<file path="src/rtl/priority_pkg.sv">
// priority_pkg: shared index/one-hot types for the priority encoder/decoder family
package priority_pkg;
   localparam int IDX_W = 3;
   localparam int OUT_W = 2 ** IDX_W;
   typedef logic [IDX_W-1:0] idx_t;
   typedef logic [OUT_W-1:0] onehot_t;
   function automatic onehot_t idx_to_onehot(idx_t idx);
      return onehot_t'(1) << idx;
   endfunction
endpackage

</file>
<file path="src/rtl/priority_decoder_buf_if.sv">
// priority_decoder_buf_if: index-in / one-hot-out handshake bundle
interface priority_decoder_buf_if import priority_pkg::*; #(parameter int DEPTH = 4);
   localparam int CNT_W = $clog2(DEPTH + 1);
   idx_t             In;
   logic             InValid;
   logic             InReady;
   onehot_t          Out;
   logic             OutValid;
   logic             OutReady;
   onehot_t          Pending;
   logic [CNT_W-1:0] Count;
   modport slave (input In, InValid, OutReady, output InReady, Out, OutValid, Pending, Count);
   modport master (output In, InValid, OutReady, input InReady, Out, OutValid, Pending, Count);
endinterface

</file>
<file path="src/rtl/priority_decoder_buf_onehot_decoder.sv">
// onehot_decoder: combinational index to one-hot expansion
module onehot_decoder import priority_pkg::*; (
   input  idx_t    idx_i,
   output onehot_t onehot_o
);
   assign onehot_o = idx_to_onehot(idx_i);
endmodule

</file>
<file path="src/rtl/priority_decoder_buf.sv">
// priority_decoder_buf: FIFO of encoded indices presented as one-hot vectors
module priority_decoder_buf import priority_pkg::*; #(parameter int DEPTH = 4) (
   input logic Clk,
   input logic Rst,
   input logic Clear,
   priority_decoder_buf_if.slave bus
);
   localparam int PTR_W = $clog2(DEPTH);
   localparam int CNT_W = $clog2(DEPTH + 1);
   idx_t             mem_q [DEPTH];
   logic [PTR_W-1:0] wr_q, wr_d, rd_q, rd_d;
   logic [CNT_W-1:0] cnt_q, cnt_d;
   logic             push, pop;
   onehot_t          head_oh, pend;
   assign bus.InReady  = cnt_q != CNT_W'(DEPTH);
   assign bus.OutValid = cnt_q != '0;
   assign push = bus.InValid && bus.InReady;
   assign pop  = bus.OutValid && bus.OutReady;
   always_comb begin
      wr_d  = Clear ? '0 : wr_q + PTR_W'(push);
      rd_d  = Clear ? '0 : rd_q + PTR_W'(pop);
      cnt_d = Clear ? '0 : cnt_q + CNT_W'(push) - CNT_W'(pop);
   end
   always_ff @(posedge Clk) begin
      if (Rst) begin
         wr_q  <= '0;
         rd_q  <= '0;
         cnt_q <= '0;
      end else begin
         wr_q  <= wr_d;
         rd_q  <= rd_d;
         cnt_q <= cnt_d;
      end
   end
   // storage is deliberately left unreset; only occupied slots are ever observed
   always_ff @(posedge Clk) begin
      if (push && !Clear && !Rst) mem_q[wr_q] <= bus.In;
   end
   onehot_decoder u_dec (.idx_i(mem_q[rd_q]), .onehot_o(head_oh));
   assign bus.Out = bus.OutValid ? head_oh : '0;
   always_comb begin
      pend = '0;
      for (int i = 0; i < DEPTH; i++)
         if (CNT_W'(i) < cnt_q) pend |= idx_to_onehot(mem_q[rd_q + PTR_W'(i)]);
   end
   assign bus.Pending = pend;
   assign bus.Count   = cnt_q;
endmodule

</file>
<file path="src/flat_wrapper.sv">
// flat-port wrapper written by rule: the top's interface ports become plain ports
module priority_decoder_buf_flat import priority_pkg::*;
#(parameter int DEPTH = 4)
  (Clk, Rst, Clear, bus_In, bus_InValid, bus_OutReady, bus_InReady, bus_Out, bus_OutValid, bus_Pending, bus_Count);
  priority_decoder_buf_if #(.DEPTH(DEPTH)) bus_i ();
  input logic Clk;
  input logic Rst;
  input logic Clear;
  input wire logic [$bits(bus_i.In)-1:0] bus_In;
  input wire logic [$bits(bus_i.InValid)-1:0] bus_InValid;
  input wire logic [$bits(bus_i.OutReady)-1:0] bus_OutReady;
  output wire logic [$bits(bus_i.InReady)-1:0] bus_InReady;
  output wire logic [$bits(bus_i.Out)-1:0] bus_Out;
  output wire logic [$bits(bus_i.OutValid)-1:0] bus_OutValid;
  output wire logic [$bits(bus_i.Pending)-1:0] bus_Pending;
  output wire logic [$bits(bus_i.Count)-1:0] bus_Count;
  assign bus_i.In = bus_In;
  assign bus_i.InValid = bus_InValid;
  assign bus_i.OutReady = bus_OutReady;
  assign bus_InReady = bus_i.InReady;
  assign bus_Out = bus_i.Out;
  assign bus_OutValid = bus_i.OutValid;
  assign bus_Pending = bus_i.Pending;
  assign bus_Count = bus_i.Count;
  priority_decoder_buf #(.DEPTH(DEPTH)) u_core (.Clk(Clk), .Rst(Rst), .Clear(Clear), .bus(bus_i));
endmodule
</file>
<file path="config.mk">
export PLATFORM = asap7
export DESIGN_NAME = priority_decoder_buf_flat
export DESIGN_NICKNAME = d
export VERILOG_FILES = /design/src/rtl/priority_pkg.sv /design/src/rtl/priority_decoder_buf_if.sv /design/src/rtl/priority_decoder_buf_onehot_decoder.sv /design/src/rtl/priority_decoder_buf.sv /design/src/flat_wrapper.sv
export SDC_FILE = /design/constraint.sdc
export NUM_CORES = 1
export LEC_CHECK = 0
export BUFFER_PORTS_ARGS = -buffer_cell BUFx3_ASAP7_75t_R
export CAP_MARGIN = 20
export CORE_MARGIN = 2.5
export CORE_UTILIZATION = 35
export CORNER = TC
export DETAILED_ROUTE_END_ITERATION = 10
export PLACE_DENSITY = 0.54
export SLEW_MARGIN = 0
export SYNTH_ARGS = -nofsm -noshare
export SYNTH_HDL_FRONTEND = slang
export SYNTH_HIERARCHICAL = 1
export SYNTH_MINIMUM_KEEP_SIZE = 0
export SYNTH_SLANG_ARGS = --single-unit
</file>
<file path="constraint.sdc">
# times in ps, capacitances in fF
create_clock -name Clk -period 460 [get_ports Clk]
set_clock_uncertainty 15 [all_clocks]
set_input_delay 92 -clock Clk [delete_from_list [all_inputs] [get_ports Clk]]
set_output_delay 92 -clock Clk [all_outputs]
set_load 3 [all_outputs]
</file>
### After elaboration in Yosys (flattened, before gate mapping)

Memory sizes are Yosys's and may differ from the RTL's. A register that Yosys moved wholly into a read port is not among the register bits.
Cells that the tools add are included.

| cells by class | value |
|---|---|
| magnitude comparators | 4 |
| equality and inequality tests | 1 |
| shifts and indexed selects | 4 |
| reductions and logical operators | 8 |
| bitwise logic cells | 3 |
| add/subtract/negate cells | 7 |
| muxes and demuxes | 8 |

Operators with widths:

| cell | number |
|---|---|
| $mux W8 | 5 |
| $shl A1 B3 Y8 const A | 4 |
| $or A8 B8 Y8 | 3 |
| $lt A1 B3 Y1 const A | 2 |
| $lt A2 B3 Y1 const A | 2 |
| $add A2 B1 Y2 | 2 |
| $add A2 B2 Y2 const B | 2 |
| $logic_and A1 B1 Y1 | 4 |
| $add A3 B1 Y3 | 1 |
| $ne A3 B3 Y1 const B | 1 |
| $reduce_bool A3 Y1 | 1 |
| $sub A3 B1 Y3 | 1 |
| $add A2 B1 Y2 const B | 1 |
| $logic_not A1 Y1 | 2 |
| $mux W1 | 2 |
| $mux W2 | 1 |
| $reduce_or A2 Y1 | 1 |

| word-level totals | value |
|---|---|
| memories kept | 1 |
| output and inout port bits | 21 |
| input port bits | 8 |
| logic and storage cells | 39 |
| register bits | 7 |
| RAM bits | 12 |

Memory list:

| name | words | width | read ports | clocked after Yosys merged registers in | write ports | line | text |
|---|---|---|---|---|---|---|---|
| u_core.mem_q | 4 | 3 | 4 | 1 | 1 | priority_decoder_buf.sv:10 | `idx_t mem_q [DEPTH];` |

### Logic depth before layout (Yosys ltp)

Gate-level depths: netlist of run 1.
An unclocked memory read counts as a cell.

| depth | value |
|---|---|
| depth in word-level cells | 9 |
| gate-level depth with buffers | 9 |
| mapped depth without buffers | 8 |

### Hierarchy

Netlist of run 1, hierarchy kept.

Modules (own cells, without submodules):

| module | cells an instance | sequential area each (µm²) | instances | area an instance (µm²) |
|---|---|---|---|---|
| priority_decoder_buf | 200 | 5.540 | 1 | 23.532 |
| onehot_decoder | 12 | 0.000 | 1 | 1.021 |

### Worst setup path before layout of run 1

Ideal clock, no wire load.

| path | value |
|---|---|
| path type | register to output |
| start | register u_core.rd_q[1] |
| end | output port bus_Pending[7] |
| slack | 101.2 ps |
| data arrival time | 251.8 ps |
| cell stages (with the launch flop) | 8 |
| path through | DFFHQNx1 > BUFx6f > BUFx12f > NAND2x2 > OA211x2 > AO21x1 > AO33x2 > AO221x1 |

| between the ends | value |
|---|---|
| word-level cells in the longest chain between the ends | 9 |

Ends and longest elaborated chain:

| what | line | text |
|---|---|---|
| from (decl) | priority_decoder_buf.sv:11 | `logic [PTR_W-1:0] wr_q, wr_d, rd_q, rd_d;` |
| from (signal assigned) | priority_decoder_buf.sv:31 | `rd_q <= rd_d;` |
| $add A2 B1 Y2 | priority_decoder_buf.sv:44 | `if (CNT_W'(i) < cnt_q) pend \|= idx_to_onehot(mem_q[rd_q + PTR_W'(i)]);` |
| $mem_v2 Z4 W3 * | - |  |
| $shl A1 B3 Y8 | priority_pkg.sv:8 | `return onehot_t'(1) << idx;` |
| $or A8 B8 Y8 | priority_decoder_buf.sv:44 |  |
| $mux W8 | priority_decoder_buf.sv:44 |  |
| $or A8 B8 Y8 | priority_decoder_buf.sv:44 |  |
| $mux W8 | priority_decoder_buf.sv:44 |  |
| $or A8 B8 Y8 | priority_decoder_buf.sv:44 |  |
| $mux W8 * | priority_decoder_buf.sv:44 |  |
| to (decl) | flat_wrapper.sv:15 | `output wire logic [$bits(bus_i.Pending)-1:0] bus_Pending;` |

Every way passes the cells marked *; elsewhere a longest branch is shown, timed or not.

### Worst setup path in the final report of run 1

Same ends and word-level chain as after synthesis.

==> insert_results.sql, run 1 <==
INSERT INTO impl_metrics (metric_group, metric, value, unit) VALUES
('outcome', 'result_of_the_run', 'complete, no violations', ''),
('power', 'ir_worst_vdd', '1102', 'uV'),
('clock_network', 'clock_sinks', '19', ''),
('worst_setup_path', 'critPathSlowestCell', 'DFFHQNx1', ''),
('power', 'power_density', '6477', 'nW/um^2'),
('power', 'leakagePower', '28.23', 'nW'),
('floorplanning', 'die_w', '13.38', 'um'),
('clock_network', 'tritoncts', 'built', ''),
('worst_setup_path', 'critPathRequiredTime', '353', 'ps'),
('yosys', 'ys_seq_area_share', '22.57', '%'),
('global_routing', 'vias_in_the_first_global_route', '1633', ''),
('global_routing', 'grt_remaining_overflow', '0', ''),
('yosys', 'synthCells', '212', ''),
('finish', 'final_layout_size_suffix_gt1_share', '54.01', '%'),
('yosys', 'average_size_of_a_mapped_cell', '0.1158', 'um^2'),
('yosys', 'synth_ff_type', 'DFFHQNx1', ''),
('sta', 'fin_setup_tns', '0', 'ps'),
('clock_network', 'worst_skew_pair.late_latency', '48', 'ps'),
('clock_network', 'cts-htree-levels', '1', ''),
('sta', 'max_slew.worst_pin.slew', '88.11', 'ps'),
('floorplanning', 'fp.dieH', '13.38', 'um'),
('clock_network', 'worst_setup_hold_path_clk_slew', '36', 'ps'),
('floorplanning', 'num_rows', '30', ''),
('min_path', 'timing.hold.worst_path_depth', '2', ''),
('worst_setup_path', 'worstReg2RegEnd', 'u_core/bus.Count[2]', ''),
('finish', 'areaGrowthSynthToFinish', '16.27', '%'),
('placement', 'hpwl', '406.7', 'um'),
('sta', 'finalSetupViolations', '0', ''),
('clock_network', 'clock-root-buffer', 'BUFx2', ''),
('worst_setup_path', 'crit_chain', 'BUFx6f -> NAND2x1 -> OA211x2 -> AO21x1 -> AO33x2 -> AO221x1 -> BUFx3', ''),
('yosys', 'synthDistinctLibCells', '29', ''),
('worst_setup_path', 'worstSetupStartpointType', 'flop', ''),
('placement', 'routabilityCongestion', '0.5750', ''),
('sta', 'rsz_0062_raised_after_global_routing', 'no', ''),
('min_path', 'holdCritStartpoint', 'bus_In[2]', ''),
('worst_setup_path', 'path_class', 'reg2out', ''),
('drt', 'detail_route.wl_per_cell', '1.680', 'um'),
('floorplanning', 'placeableCoreArea', '67.36', 'um^2'),
('clock_network', 'tritoncts.num_buffers', '3', ''),
('drt', 'vias', '1885', ''),
('yosys', 'synth-seq-cells', '19', ''),
('global_routing', 'largest_net_degree_at_the_start_of_global_routing', '37', ''),
('drt', 'drt.antenna.violating_nets', '0', ''),
('clock_network', 'cts_hold_buf', '0', ''),
('worst_setup_path', 'max_stage_delay', '60', 'ps'),
('yosys', 'ys_async_sr_fraction', '0', '%'),
('worst_setup_path', 'critPathCaptureType', 'output pin', ''),
('worst_setup_path', 'path_max_fanout', '36', ''),
('yosys', 'synth.net_count', '221', ''),
('worst_setup_path', 'worst-endpoint-arrival', '335', 'ps'),
('min_path', 'min_delay_worst_endpoint', 'u_core/mem_q[1][2]', ''),
('yosys', 'yosysWarnings', '34', ''),
('finish', 'post_layout_nonfiller_instances', '297', ''),
('placement', 'placement.cell_area', '27.94', 'um^2'),
('sta', 'max_slew_violation_count', '0', ''),
('global_routing', 'groute.usage.overall', '3.300', '%'),
('finish', 'num_antenna_cells', '0', ''),
('placement', 'port_buffers', '28', ''),
('finish', 'finalNetCount', '247', ''),
('sta', 'final_period_minus_worst_setup_slack', '442.2', 'ps'),
('worst_setup_path', 'reg2regPathDepth', '8', ''),
('sta', 'fin_crit_share', '96.12', '%'),
('floorplanning', 'die_area', '178.9', 'um^2'),
('worst_setup_path', 'timing.reg2reg.setup_slack', '114', 'ps'),
('clock_network', 'cts-root-to-sink-buffers', '2', ''),
('sta', 'timing.max_slew.rel_slack', '72.47', '%'),
('floorplanning', 'top_level_ports', '29', ''),
('worst_setup_path', 'path_delay_family', 'compound AO/OA/AOI/OAI gates', ''),
('worst_setup_path', 'r2r_start', 'u_core/bus.Count[2]', ''),
('yosys', 'netlist_area_before_placement', '24.55', 'um^2'),
('global_routing', 'global_route_wire_length_before_repair', '792', 'um'),
('min_path', 'min-delay-path-class', 'in2reg', ''),
('placement', 'placedCellCount', '292', ''),
('worst_setup_path', 'timing.critical_path.buf_inv', '2', ''),
('job', 'max_cap_violations', '0', ''),
('floorplanning', 'initial_utilization', '36.45', '%'),
('finish', 'stdcell_area', '28.55', 'um^2'),
('drt', 'number_of_optimization_iterations_in_the_first_detailed_route_pass', '4', ''),
('drt', 'detailedRoute.firstIterationViolations', '85', ''),
('sta', 'final-hold-violation-count', '0', ''),
('drt', 'routed_wirelength', '499', 'um'),
('drt', 'drc_errors', '0', ''),
('sta', 'timing.fmax', '2262', 'MHz'),
('drt', 'detail_routed_via_count_per_cell', '6.347', '');
[cells by family (layout without fill, tap and decap cells)]
group	Yosys count	after routing	share of synthesized area, %
AOI/OAI and AO/OA	76	76	35.81
xor gates and xnor gates	6	6	3.919
adders and majority gates	1	1	0.8314
buffers and inverters	38	63	9.501
DFF	19	19	22.57
and+or+nand+nor	72	72	27.38
[what timing repair did]
| action | CTS | global route |
|---|---|---|
| setup buffers | 0 | 1 |
| endpoints found under the hold margin | 0 | 0 |
| gates resized for setup | 3 | 4 |
| setup endpoints to repair | 13 | 15 |
[Yosys cell counts (2+ instances only)]
cell type	count	area, um^2
NAND2x1	24	2.100
OR3x1	3	0.2624
XNOR2x2	5	0.8019
INVx2	5	0.2916
AND3x1	4	0.3499
AO33x2	8	1.166
OA21x2	25	2.552
NOR3x1	2	0.3208
DFFHQNx1	19	5.540
AND3x2	6	0.6124
OA211x2	14	1.633
AO221x1	8	1.166
AND2x2	21	1.837
INVx1	22	0.9623
NOR2x1	4	0.3499
AOI21x1	9	1.050
BUFx2	8	0.5832
OR2x2	2	0.1750
AO21x1	10	0.8748
OR4x1	4	0.4082
[layout make-up]
| type | count | area, um^2 |
|---|---|---|
| Inverter | 27 | 1.283 |
| Clock buffer | 4 | 0.4228 |
| Fill cell | 357 | 38.81 |
| Multi-Input combinational cell | 155 | 16.68 |
| Tap cell | 60 | 1.750 |
| Sequential cell | 19 | 5.555 |
| Timing Repair Buffer | 32 | 2.858 |
[state kept, by name, indices dropped and copies added, names as in the netlist]
signal            count
u_core/rd_q           2
u_core/wr_q           2
u_core/mem_q         12
u_core/bus.Count      3
[where the power goes]
part           leakage, nW  total (W)  switching (W)  internal (W)
Sequential            4.25  0.0000650     0.00000729     0.0000577
Clock                0.512  0.0000317      0.0000159     0.0000158
Combinational         23.5  0.0000883      0.0000430     0.0000453
[worst max-delay path by stage]
stage	slack [ps]	depth (start not counted)	endpoint	start
finish	18	7	bus_Pending[7]	u_core/rd_q[1]
global route	3	7	bus_Pending[3]	u_core/rd_q[1]
CTS	1	9	bus_Out[2]	u_core/rd_q[1]
detailed placement	52	8	bus_Out[2]	u_core/rd_q[0]
global placement	52	9	bus_Out[2]	u_core/rd_q[1]
floorplan	101	7	bus_Pending[7]	u_core/rd_q[1]
[through the flow]
| step | hold WS [ps] | setup slack [ps] | util [%] | power [W] |
|---|---|---|---|---|
| floorplan | 53.38 | 101.2 | - | 0.0001411 |
| global placement | 55.32 | 52.23 | 41.47 | 0.0001553 |
| finish | 47.66 | 17.84 | 42.38 | 0.0001849 |
| global route | 44.23 | 2.870 | 42.38 | 0.0001922 |
| detailed placement | 55.90 | 51.58 | 41.47 | 0.0001552 |
| CTS | 46.61 | 1.484 | 42.16 | 0.0001853 |
[metal layers]
layer	part of all wire [%]	up-vias	wire [um]	track usage, %
M3	41	75	203	5.331
M7	0	-	0	0
M1	-	800	-	-
M5	2.6	2	13	1.080
M4	9.4	18	47	0.9276
M6	0	0	0	0
M2	47	990	234	8.773
[cells in the final DEF, fill, tap and decap left out]
cell type	synthesis	routed
AND3x2	6	6
AO21x1	10	10
NAND2x2	1	1
BUFx2	8	3
OAI21x1	1	1
NAND3x1	1	1
XOR2x2	1	1
OR3x1	3	3
OA211x2	14	14
INVx2	5	7
AOI21x1	9	9
AO221x1	8	8
AO31x2	1	1
BUFx10	0	1
AND2x2	21	21
XNOR2x2	5	5
OA21x2	25	25
FAx1	1	1
NOR3x1	2	2
OR2x2	2	2
OR4x1	4	4
BUFx3	1	31
BUFx6f	1	1
AO33x2	8	8
NAND2x1	24	24
NOR2x1	4	4
DFFHQNx1	19	18
AND3x1	4	4
DFFHQNx2	0	1
INVx1	22	20
Note: power is estimated with default switching activity, not from simulation.
==> inputs of run 2 (changes only) <==
--- a/config.mk
+++ b/config.mk
@@ -18,3 +18,4 @@
 export SYNTH_HIERARCHICAL = 1
 export SYNTH_MINIMUM_KEEP_SIZE = 0
 export SYNTH_SLANG_ARGS = --single-unit
+export TNS_END_PERCENT = 30
==> constraint.sdc (replaced) <==
# times in ps, capacitances in fF
create_clock -name Clk -period 470 [get_ports Clk]
set_clock_uncertainty 15 [all_clocks]
set_input_delay 94 -clock Clk [delete_from_list [all_inputs] [get_ports Clk]]
set_output_delay 94 -clock Clk [all_outputs]
set_load 3 [all_outputs]
==> run 2 against run 1 <==
  * Register-to-register slack improved by 13 ps
  * Wire length fell by 1.0%
  * Combinational power fell by 2.7%
  * Worst hold slack improved by 5.4 ps
  * Sequential cell count did not move
  * Critical endpoint is now bus_Out[0]
  * First-iteration DRC count rose by 18%
  * Via count rose by 0.27%
==> insert_results.sql, run 2 (synthesis gave the netlist of run 1 again) <==
INSERT INTO impl_metrics (metric_group, metric, value, unit) VALUES
('sta', 'fin_crit_share', '95.82', '%'),
('placement', 'port_buffers', '28', ''),
('global_routing', 'vias_in_the_first_global_route', '1645', ''),
('clock_network', 'worst_skew_pair.late_latency', '46', 'ps'),
('floorplanning', 'die_area', '178.9', 'um^2'),
('drt', 'm4_length', '33', 'um'),
('finish', 'areaGrowthSynthToFinish', '15.50', '%'),
('clock_network', 'clock-root-buffer', 'BUFx2', ''),
('power', 'power_density', '6088', 'nW/um^2'),
('floorplanning', 'initial_utilization', '36.45', '%'),
('sta', 'max_slew_violation_count', '0', ''),
('drt', 'number_of_optimization_iterations_in_the_first_detailed_route_pass', '2', ''),
('finish', 'most_common_library_cell_in_the_layout_ignoring_fill_and_taps', 'BUFx3', ''),
('clock_network', 'cts_hold_buf', '0', ''),
('placement', 'routabilityCongestion', '0.5789', ''),
('drt', 'm2Wirelength', '241', 'um'),
('worst_setup_path', 'worst-endpoint-arrival', '341', 'ps'),
('power', 'ir_worst_vdd', '1126', 'uV'),
('sta', 'max_slew.worst_pin.slew', '86.21', 'ps'),
('sta', 'timing.fmax', '2221', 'MHz'),
('outcome', 'result_of_the_run', 'complete, no violations', ''),
('clock_network', 'tritoncts.num_buffers', '3', ''),
('clock_network', 'cts-htree-levels', '1', ''),
('drt', 'routed_wirelength', '494', 'um'),
('finish', 'stdcell_area', '28.36', 'um^2'),
('floorplanning', 'num_rows', '30', ''),
('finish', 'final_layout_size_suffix_gt1_share', '53.16', '%'),
('floorplanning', 'die_w', '13.38', 'um'),
('sta', 'fin_setup_tns', '0', 'ps'),
('worst_setup_path', 'critPathCaptureType', 'output pin', ''),
('global_routing', 'largest_net_degree_at_the_start_of_global_routing', '37', ''),
('drt', 'drc_errors', '0', ''),
('min_path', 'min_delay_worst_endpoint', 'u_core/mem_q[2][2]', ''),
('drt', 'detail_routed_via_count_per_cell', '6.364', ''),
('clock_network', 'worst_setup_hold_path_clk_slew', '33', 'ps'),
('worst_setup_path', 'reg2regPathDepth', '8', ''),
('finish', 'final_cell_mix', '31 x BUFx3, 25 x OA21x2, 24 x NAND2x1', ''),
('drt', 'm3_length', '205', 'um'),
('job', 'max_cap_violations', '0', ''),
('worst_setup_path', 'r2r_start', 'u_core/bus.Count[2]', ''),
('clock_network', 'tritoncts', 'built', ''),
('sta', 'final-hold-violation-count', '0', ''),
('worst_setup_path', 'timing.reg2reg.setup_slack', '127', 'ps'),
('global_routing', 'grt_remaining_overflow', '0', ''),
('clock_network', 'cts-root-to-sink-buffers', '2', ''),
('power', 'leakagePower', '27.83', 'nW'),
('finish', 'fillCellCount', '383', ''),
('worst_setup_path', 'worstReg2RegEnd', 'u_core/bus.Count[2]', ''),
('drt', 'detailedRoute.firstIterationViolations', '100', ''),
('worst_setup_path', 'worstSetupStartpointType', 'flop', ''),
('worst_setup_path', 'path_class', 'reg2out', ''),
('finish', 'finalNetCount', '247', ''),
('worst_setup_path', 'critPathRequiredTime', '361', 'ps'),
('placement', 'placement.cell_area', '27.94', 'um^2'),
('finish', 'num_antenna_cells', '0', ''),
('sta', 'rsz_0062_raised_after_global_routing', 'no', ''),
('min_path', 'min-delay-path-class', 'in2reg', ''),
('finish', 'largest_register_ffs', '12', ''),
('sta', 'finalSetupViolations', '0', ''),
('global_routing', 'groute.usage.overall', '3.234', '%'),
('placement', 'hpwl', '407.6', 'um'),
('floorplanning', 'fp.dieH', '13.38', 'um'),
('drt', 'vias', '1890', ''),
('min_path', 'timing.hold.worst_path_depth', '2', ''),
('worst_setup_path', 'path_max_fanout', '36', ''),
('floorplanning', 'top_level_ports', '29', ''),
('finish', 'registers.top_by_ff_count', 'u_core/mem_q', ''),
('clock_network', 'clock_sinks', '19', ''),
('min_path', 'holdCritStartpoint', 'bus_In[2]', ''),
('drt', 'drt.antenna.violating_nets', '0', ''),
('global_routing', 'global_route_wire_length_before_repair', '780', 'um'),
('sta', 'timing.max_slew.rel_slack', '73.06', '%'),
('sta', 'final_period_minus_worst_setup_slack', '450.3', 'ps'),
('drt', 'detail_route.wl_per_cell', '1.663', 'um'),
('floorplanning', 'placeableCoreArea', '67.36', 'um^2'),
('finish', 'final_util', '42.10', '%');
## run 2: cell count changes in the layout (fill, tap and decap cells not counted)
cell    change
BUFx2       +1
BUFx10      -1
INVx1       +2
BUFx5       +1
BUFx6f      -1
INVx2       -2
## run 2: layout make-up
cell class | count | area [um^2] | area share [%]
Clock buffer | 4 | 0.2916 | 1.028
Inverter | 27 | 1.254 | 4.422
Multi-Input combinational cell | 155 | 16.68 | 58.82
Sequential cell | 19 | 5.555 | 19.59
Tap cell | 60 | 1.750 | 6.170
Timing Repair Buffer | 32 | 2.829 | 9.974
## run 2: worst max-delay path, cell delays in order (launching register included)
cell and delay, ps:
DFFHQNx1 55, BUFx5 44, NAND2x1 17, OA211x2 38, AOI21x1 20, INVx1 31, OR3x1 39, INVx2 8
AND2x2 18, BUFx3 19
## run 2: worst max-delay path by stage
stage                        start              to  depth (start not counted)
global route        u_core/rd_q[1]      bus_Out[6]                          9
finish              u_core/rd_q[1]      bus_Out[0]                          9
global placement    u_core/rd_q[1]      bus_Out[6]                          9
CTS                 u_core/rd_q[0]      bus_Out[6]                          8
floorplan           u_core/rd_q[1]  bus_Pending[7]                          7
detailed placement  u_core/rd_q[0]      bus_Out[6]                          8
## run 2: per-stage QoR
stage | total power [W] | hold WS [ps] | setup WS, ps | instances
6_report | 0.0001726 | 53.07 | 19.66 | 297
5_1_grt | 0.0001798 | 50.52 | 3.474 | 297
4_1_cts | 0.0001735 | 52.32 | 2.167 | 296
3_5_place_dp | 0.0001519 | 55.52 | 58.65 | 292
3_3_place_gp | 0.0001519 | 54.93 | 61.76 | 292
2_1_floorplan | 0.0001381 | 53.38 | 109.2 | 212
## run 2: routing by layer
metal	GRT usage, %	part of all wire [%]	vias up
M3	5.481	41	61
M7	0	0	-
M5	0.8326	2.6	0
M1	-	-	800
M6	0	0	0
M4	0.7067	6.7	12
M2	8.671	49	1017
## run 2: timing repair
item                       4_1_cts  5_1_grt
setup endpoints to repair        0       15
setup buffers                    0        1
resized for setup                0        4
## run 2: power breakdown
group | internal, W | switching [W] | leakage [nW]
sequential | 0.0000565 | 0.00000704 | 4.25
clock | 0.00000871 | 0.0000145 | 0.273
combinational | 0.0000442 | 0.0000417 | 23.3
==> inputs of run 3 (changes only) <==
--- a/config.mk
+++ b/config.mk
@@ -7,11 +7,13 @@
 export LEC_CHECK = 0
 export BUFFER_PORTS_ARGS = -buffer_cell BUFx3_ASAP7_75t_R
 export CAP_MARGIN = 20
+export CELL_PAD_IN_SITES_DETAIL_PLACEMENT = 1
+export CELL_PAD_IN_SITES_GLOBAL_PLACEMENT = 1
 export CORE_MARGIN = 2.5
 export CORE_UTILIZATION = 35
 export CORNER = TC
 export DETAILED_ROUTE_END_ITERATION = 10
-export PLACE_DENSITY = 0.54
+export PLACE_DENSITY = 0.66
 export SLEW_MARGIN = 0
 export SYNTH_ARGS = -nofsm -noshare
 export SYNTH_HDL_FRONTEND = slang
==> run 3 against run 2 <==
  * Register-to-register slack barely moved
  * Maximum frequency is essentially flat
  * Combinational power rose by 0.6%
  * Via count grew 1.9%
  * Sequential share of layout area is 0.16 points lower
==> insert_results.sql, run 3 (synthesis gave the netlist of run 1 again) <==
INSERT INTO impl_metrics (metric_group, metric, value, unit) VALUES
('global_routing', 'vias_in_the_first_global_route', '1809', ''),
('clock_network', 'clock_sinks', '19', ''),
('sta', 'max_slew_violation_count', '0', ''),
('power', 'switching_share', '36.58', '%'),
('drt', 'm2Wirelength', '233', 'um'),
('power', 'power_density', '6047', 'nW/um^2'),
('finish', 'most_common_library_cell_in_the_layout_ignoring_fill_and_taps', 'BUFx3', ''),
('drt', 'vias', '1926', ''),
('finish', 'largest_register_ffs', '12', ''),
('worst_setup_path', 'critPathCaptureType', 'output pin', ''),
('sta', 'finalSetupViolations', '0', ''),
('worst_setup_path', 'path_class', 'reg2out', ''),
('worst_setup_path', 'worst-endpoint-arrival', '341', 'ps'),
('clock_network', 'cts-htree-levels', '1', ''),
('finish', 'num_antenna_cells', '0', ''),
('global_routing', 'largest_net_degree_at_the_start_of_global_routing', '25', ''),
('placement', 'port_buffers', '28', ''),
('worst_setup_path', 'timing.critical_path.buf_inv', '4', ''),
('finish', 'registers.top_by_ff_count', 'u_core/mem_q', ''),
('clock_network', 'cts_hold_buf', '0', ''),
('power', 'ir_worst_vdd', '1155', 'uV'),
('drt', 'm4_length', '37', 'um'),
('worst_setup_path', 'crit_chain', 'BUFx4f -> NAND2x1 -> OA211x2 -> AOI21x1 -> INVx1 -> INVx2 -> AND3x2 -> AND2x2 -> BUFx3', ''),
('outcome', 'result_of_the_run', 'complete, no violations', ''),
('sta', 'fin_setup_tns', '0', 'ps'),
('job', 'max_cap_violations', '0', ''),
('placement', 'hpwl', '429.1', 'um'),
('worst_setup_path', 'worstReg2RegEnd', 'u_core/bus.Count[2]', ''),
('floorplanning', 'initial_utilization', '36.45', '%'),
('worst_setup_path', 'timing.reg2reg.setup_slack', '126', 'ps'),
('sta', 'rsz_0062_raised_after_global_routing', 'no', ''),
('sta', 'timing.max_slew.rel_slack', '73.55', '%'),
('sta', 'fin_crit_share', '95.78', '%'),
('worst_setup_path', 'path_delay_family', 'buffers and inverters', ''),
('sta', 'finalHoldWorstSlack', '54.09', 'ps'),
('global_routing', 'grt_remaining_overflow', '0', ''),
('power', 'combPwrFrac', '49.9', '%'),
('power', 'power.clock.fraction', '13.2', '%'),
('clock_network', 'worst_setup_hold_path_clk_slew', '32', 'ps'),
('finish', 'final_layout_size_suffix_gt1_share', '53.56', '%'),
('worst_setup_path', 'crit_start', 'u_core/rd_q[1]', ''),
('worst_setup_path', 'r2r_start', 'u_core/bus.Count[2]', ''),
('sta', 'final_period_minus_worst_setup_slack', '450.2', 'ps'),
('floorplanning', 'die_w', '13.38', 'um'),
('drt', 'routed_wirelength', '504', 'um'),
('finish', 'final_util', '42.45', '%'),
('worst_setup_path', 'worstSetupStartpointType', 'flop', ''),
('worst_setup_path', 'critPathSlowestCell', 'DFFHQNx1', ''),
('global_routing', 'global_route_wire_length_before_repair', '849', 'um'),
('worst_setup_path', 'path_max_fanout', '24', ''),
('floorplanning', 'placeableCoreArea', '67.36', 'um^2'),
('sta', 'timing.fmax', '2221', 'MHz'),
('placement', 'place_ws', '61.73', 'ps'),
('floorplanning', 'top_level_ports', '29', ''),
('drt', 'detail_route.wl_per_cell', '1.686', 'um'),
('sta', 'final-hold-violation-count', '0', ''),
('floorplanning', 'fp.dieH', '13.38', 'um'),
('worst_setup_path', 'critPathRequiredTime', '361', 'ps'),
('power', 'p_switching', '0.00006324', 'W'),
('clock_network', 'worst_skew_pair.late_latency', '45', 'ps'),
('sta', 'max_slew.worst_pin.slew', '84.63', 'ps'),
('worst_setup_path', 'worst_setup_path_endpoint', 'bus_Out[5]', ''),
('clock_network', 'cts-root-to-sink-buffers', '2', ''),
('drt', 'detail_routed_via_count_per_cell', '6.441', ''),
('worst_setup_path', 'crit_cells', '9', ''),
('floorplanning', 'die_area', '178.9', 'um^2'),
('drt', 'number_of_optimization_iterations_in_the_first_detailed_route_pass', '4', ''),
('drt', 'drt.antenna.violating_nets', '0', ''),
('power', 'internal_dissipation', '0.0001096', 'W'),
('finish', 'finalNetCount', '249', ''),
('power', 'power_frac_seq', '36.9', '%'),
('drt', 'drc_errors', '0', ''),
('placement', 'routabilityCongestion', '0.5810', ''),
('sta', 'timing.final.ws_setup', '19.83', 'ps'),
('min_path', 'min-delay-path-class', 'in2reg', ''),
('drt', 'detailedRoute.firstIterationViolations', '82', ''),
('worst_setup_path', 'reg2regPathDepth', '8', ''),
('min_path', 'holdCritStartpoint', 'bus_In[2]', ''),
('drt', 'm3_length', '211', 'um'),
('finish', 'final_cell_mix', '32 x BUFx3, 25 x OA21x2, 24 x NAND2x1', ''),
('clock_network', 'tritoncts.num_buffers', '3', ''),
('clock_network', 'tritoncts', 'built', ''),
('floorplanning', 'num_rows', '30', ''),
('global_routing', 'groute.usage.overall', '3.475', '%'),
('finish', 'areaGrowthSynthToFinish', '16.45', '%'),
('clock_network', 'clock-root-buffer', 'BUFx2', ''),
('worst_setup_path', 'max_stage_delay', '62', 'ps'),
('power', 'leakagePower', '28.40', 'nW');
## run 3: cell types whose count changed in the layout (fill, tap and decap cells not counted), sizes merged
cell and delta:
BUF +2
## run 3: repair_timing
item / 4_1_cts / 5_1_grt
gates resized for setup: 0 / 2
endpoints found under the setup margin: 0 / 16
hold endpoints to repair: 0 / 0
setup buffers: 0 / 2
## run 3: metrics by stage
stage / std cells / area, um^2 / power [W]
after floorplan: 212 / 24.55 / 0.0001381
after global placement: 293 / 28.02 / 0.0001520
after detailed placement: 293 / 28.02 / 0.0001523
after CTS: 297 / 28.31 / 0.0001739
after global routing: 299 / 28.59 / 0.0001806
final: 299 / 28.59 / 0.0001729
## run 3: worst reg2reg max path: cells and delay by family (launching register included)
kind | cells | stage delay (ps)
xor gates and xnor gates | 3 | 108
DFF | 1 | 88
buffers and inverters | 1 | 28
adders and majority gates | 1 | 27
and+or+nand+nor | 2 | 33
AOI/OAI and AO/OA | 1 | 36
## run 3: per-layer routing
layer / part of all wire [%] / up-vias / GRT usage, %
M1: - / 805 / -
M2: 46 / 1003 / 8.789
M3: 42 / 93 / 6.166
M4: 7.3 / 25 / 0.7067
M5: 4.4 / 0 / 1.193
M6: 0 / 0 / 0
M7: 0 / - / 0
## run 3: worst min-delay path by stage
| stage | to | slack, ps | cells past startpoint |
|---|---|---|---|
| 2_1_floorplan | u_core/mem_q[0][0] | 53 | 2 |
| 3_3_place_gp | u_core/mem_q[2][0] | 56 | 2 |
| 3_5_place_dp | u_core/mem_q[3][0] | 56 | 2 |
| 4_1_cts | u_core/mem_q[3][2] | 53 | 2 |
| 5_1_grt | u_core/mem_q[0][2] | 51 | 2 |
| 6_report | u_core/mem_q[2][2] | 54 | 2 |
## run 3: final cells by class
type,instances,area (um^2)
clock buffers,4,0.2916
repair buffers,34,3.062
multi-input cells,155,16.68
well taps,60,1.750
flip-flops and latches,19,5.555
fillers,458,38.77
inverters,27,1.254
## run 3: power by group through the flow
stage                     logic (W)  clock network, W  registers (W)
after floorplan           0.0000742                 0      0.0000639
after global placement    0.0000859                 0      0.0000660
after detailed placement  0.0000862                 0      0.0000661
after CTS                 0.0000864         0.0000235      0.0000640
after global routing      0.0000914         0.0000248      0.0000644
final                     0.0000864         0.0000228      0.0000637
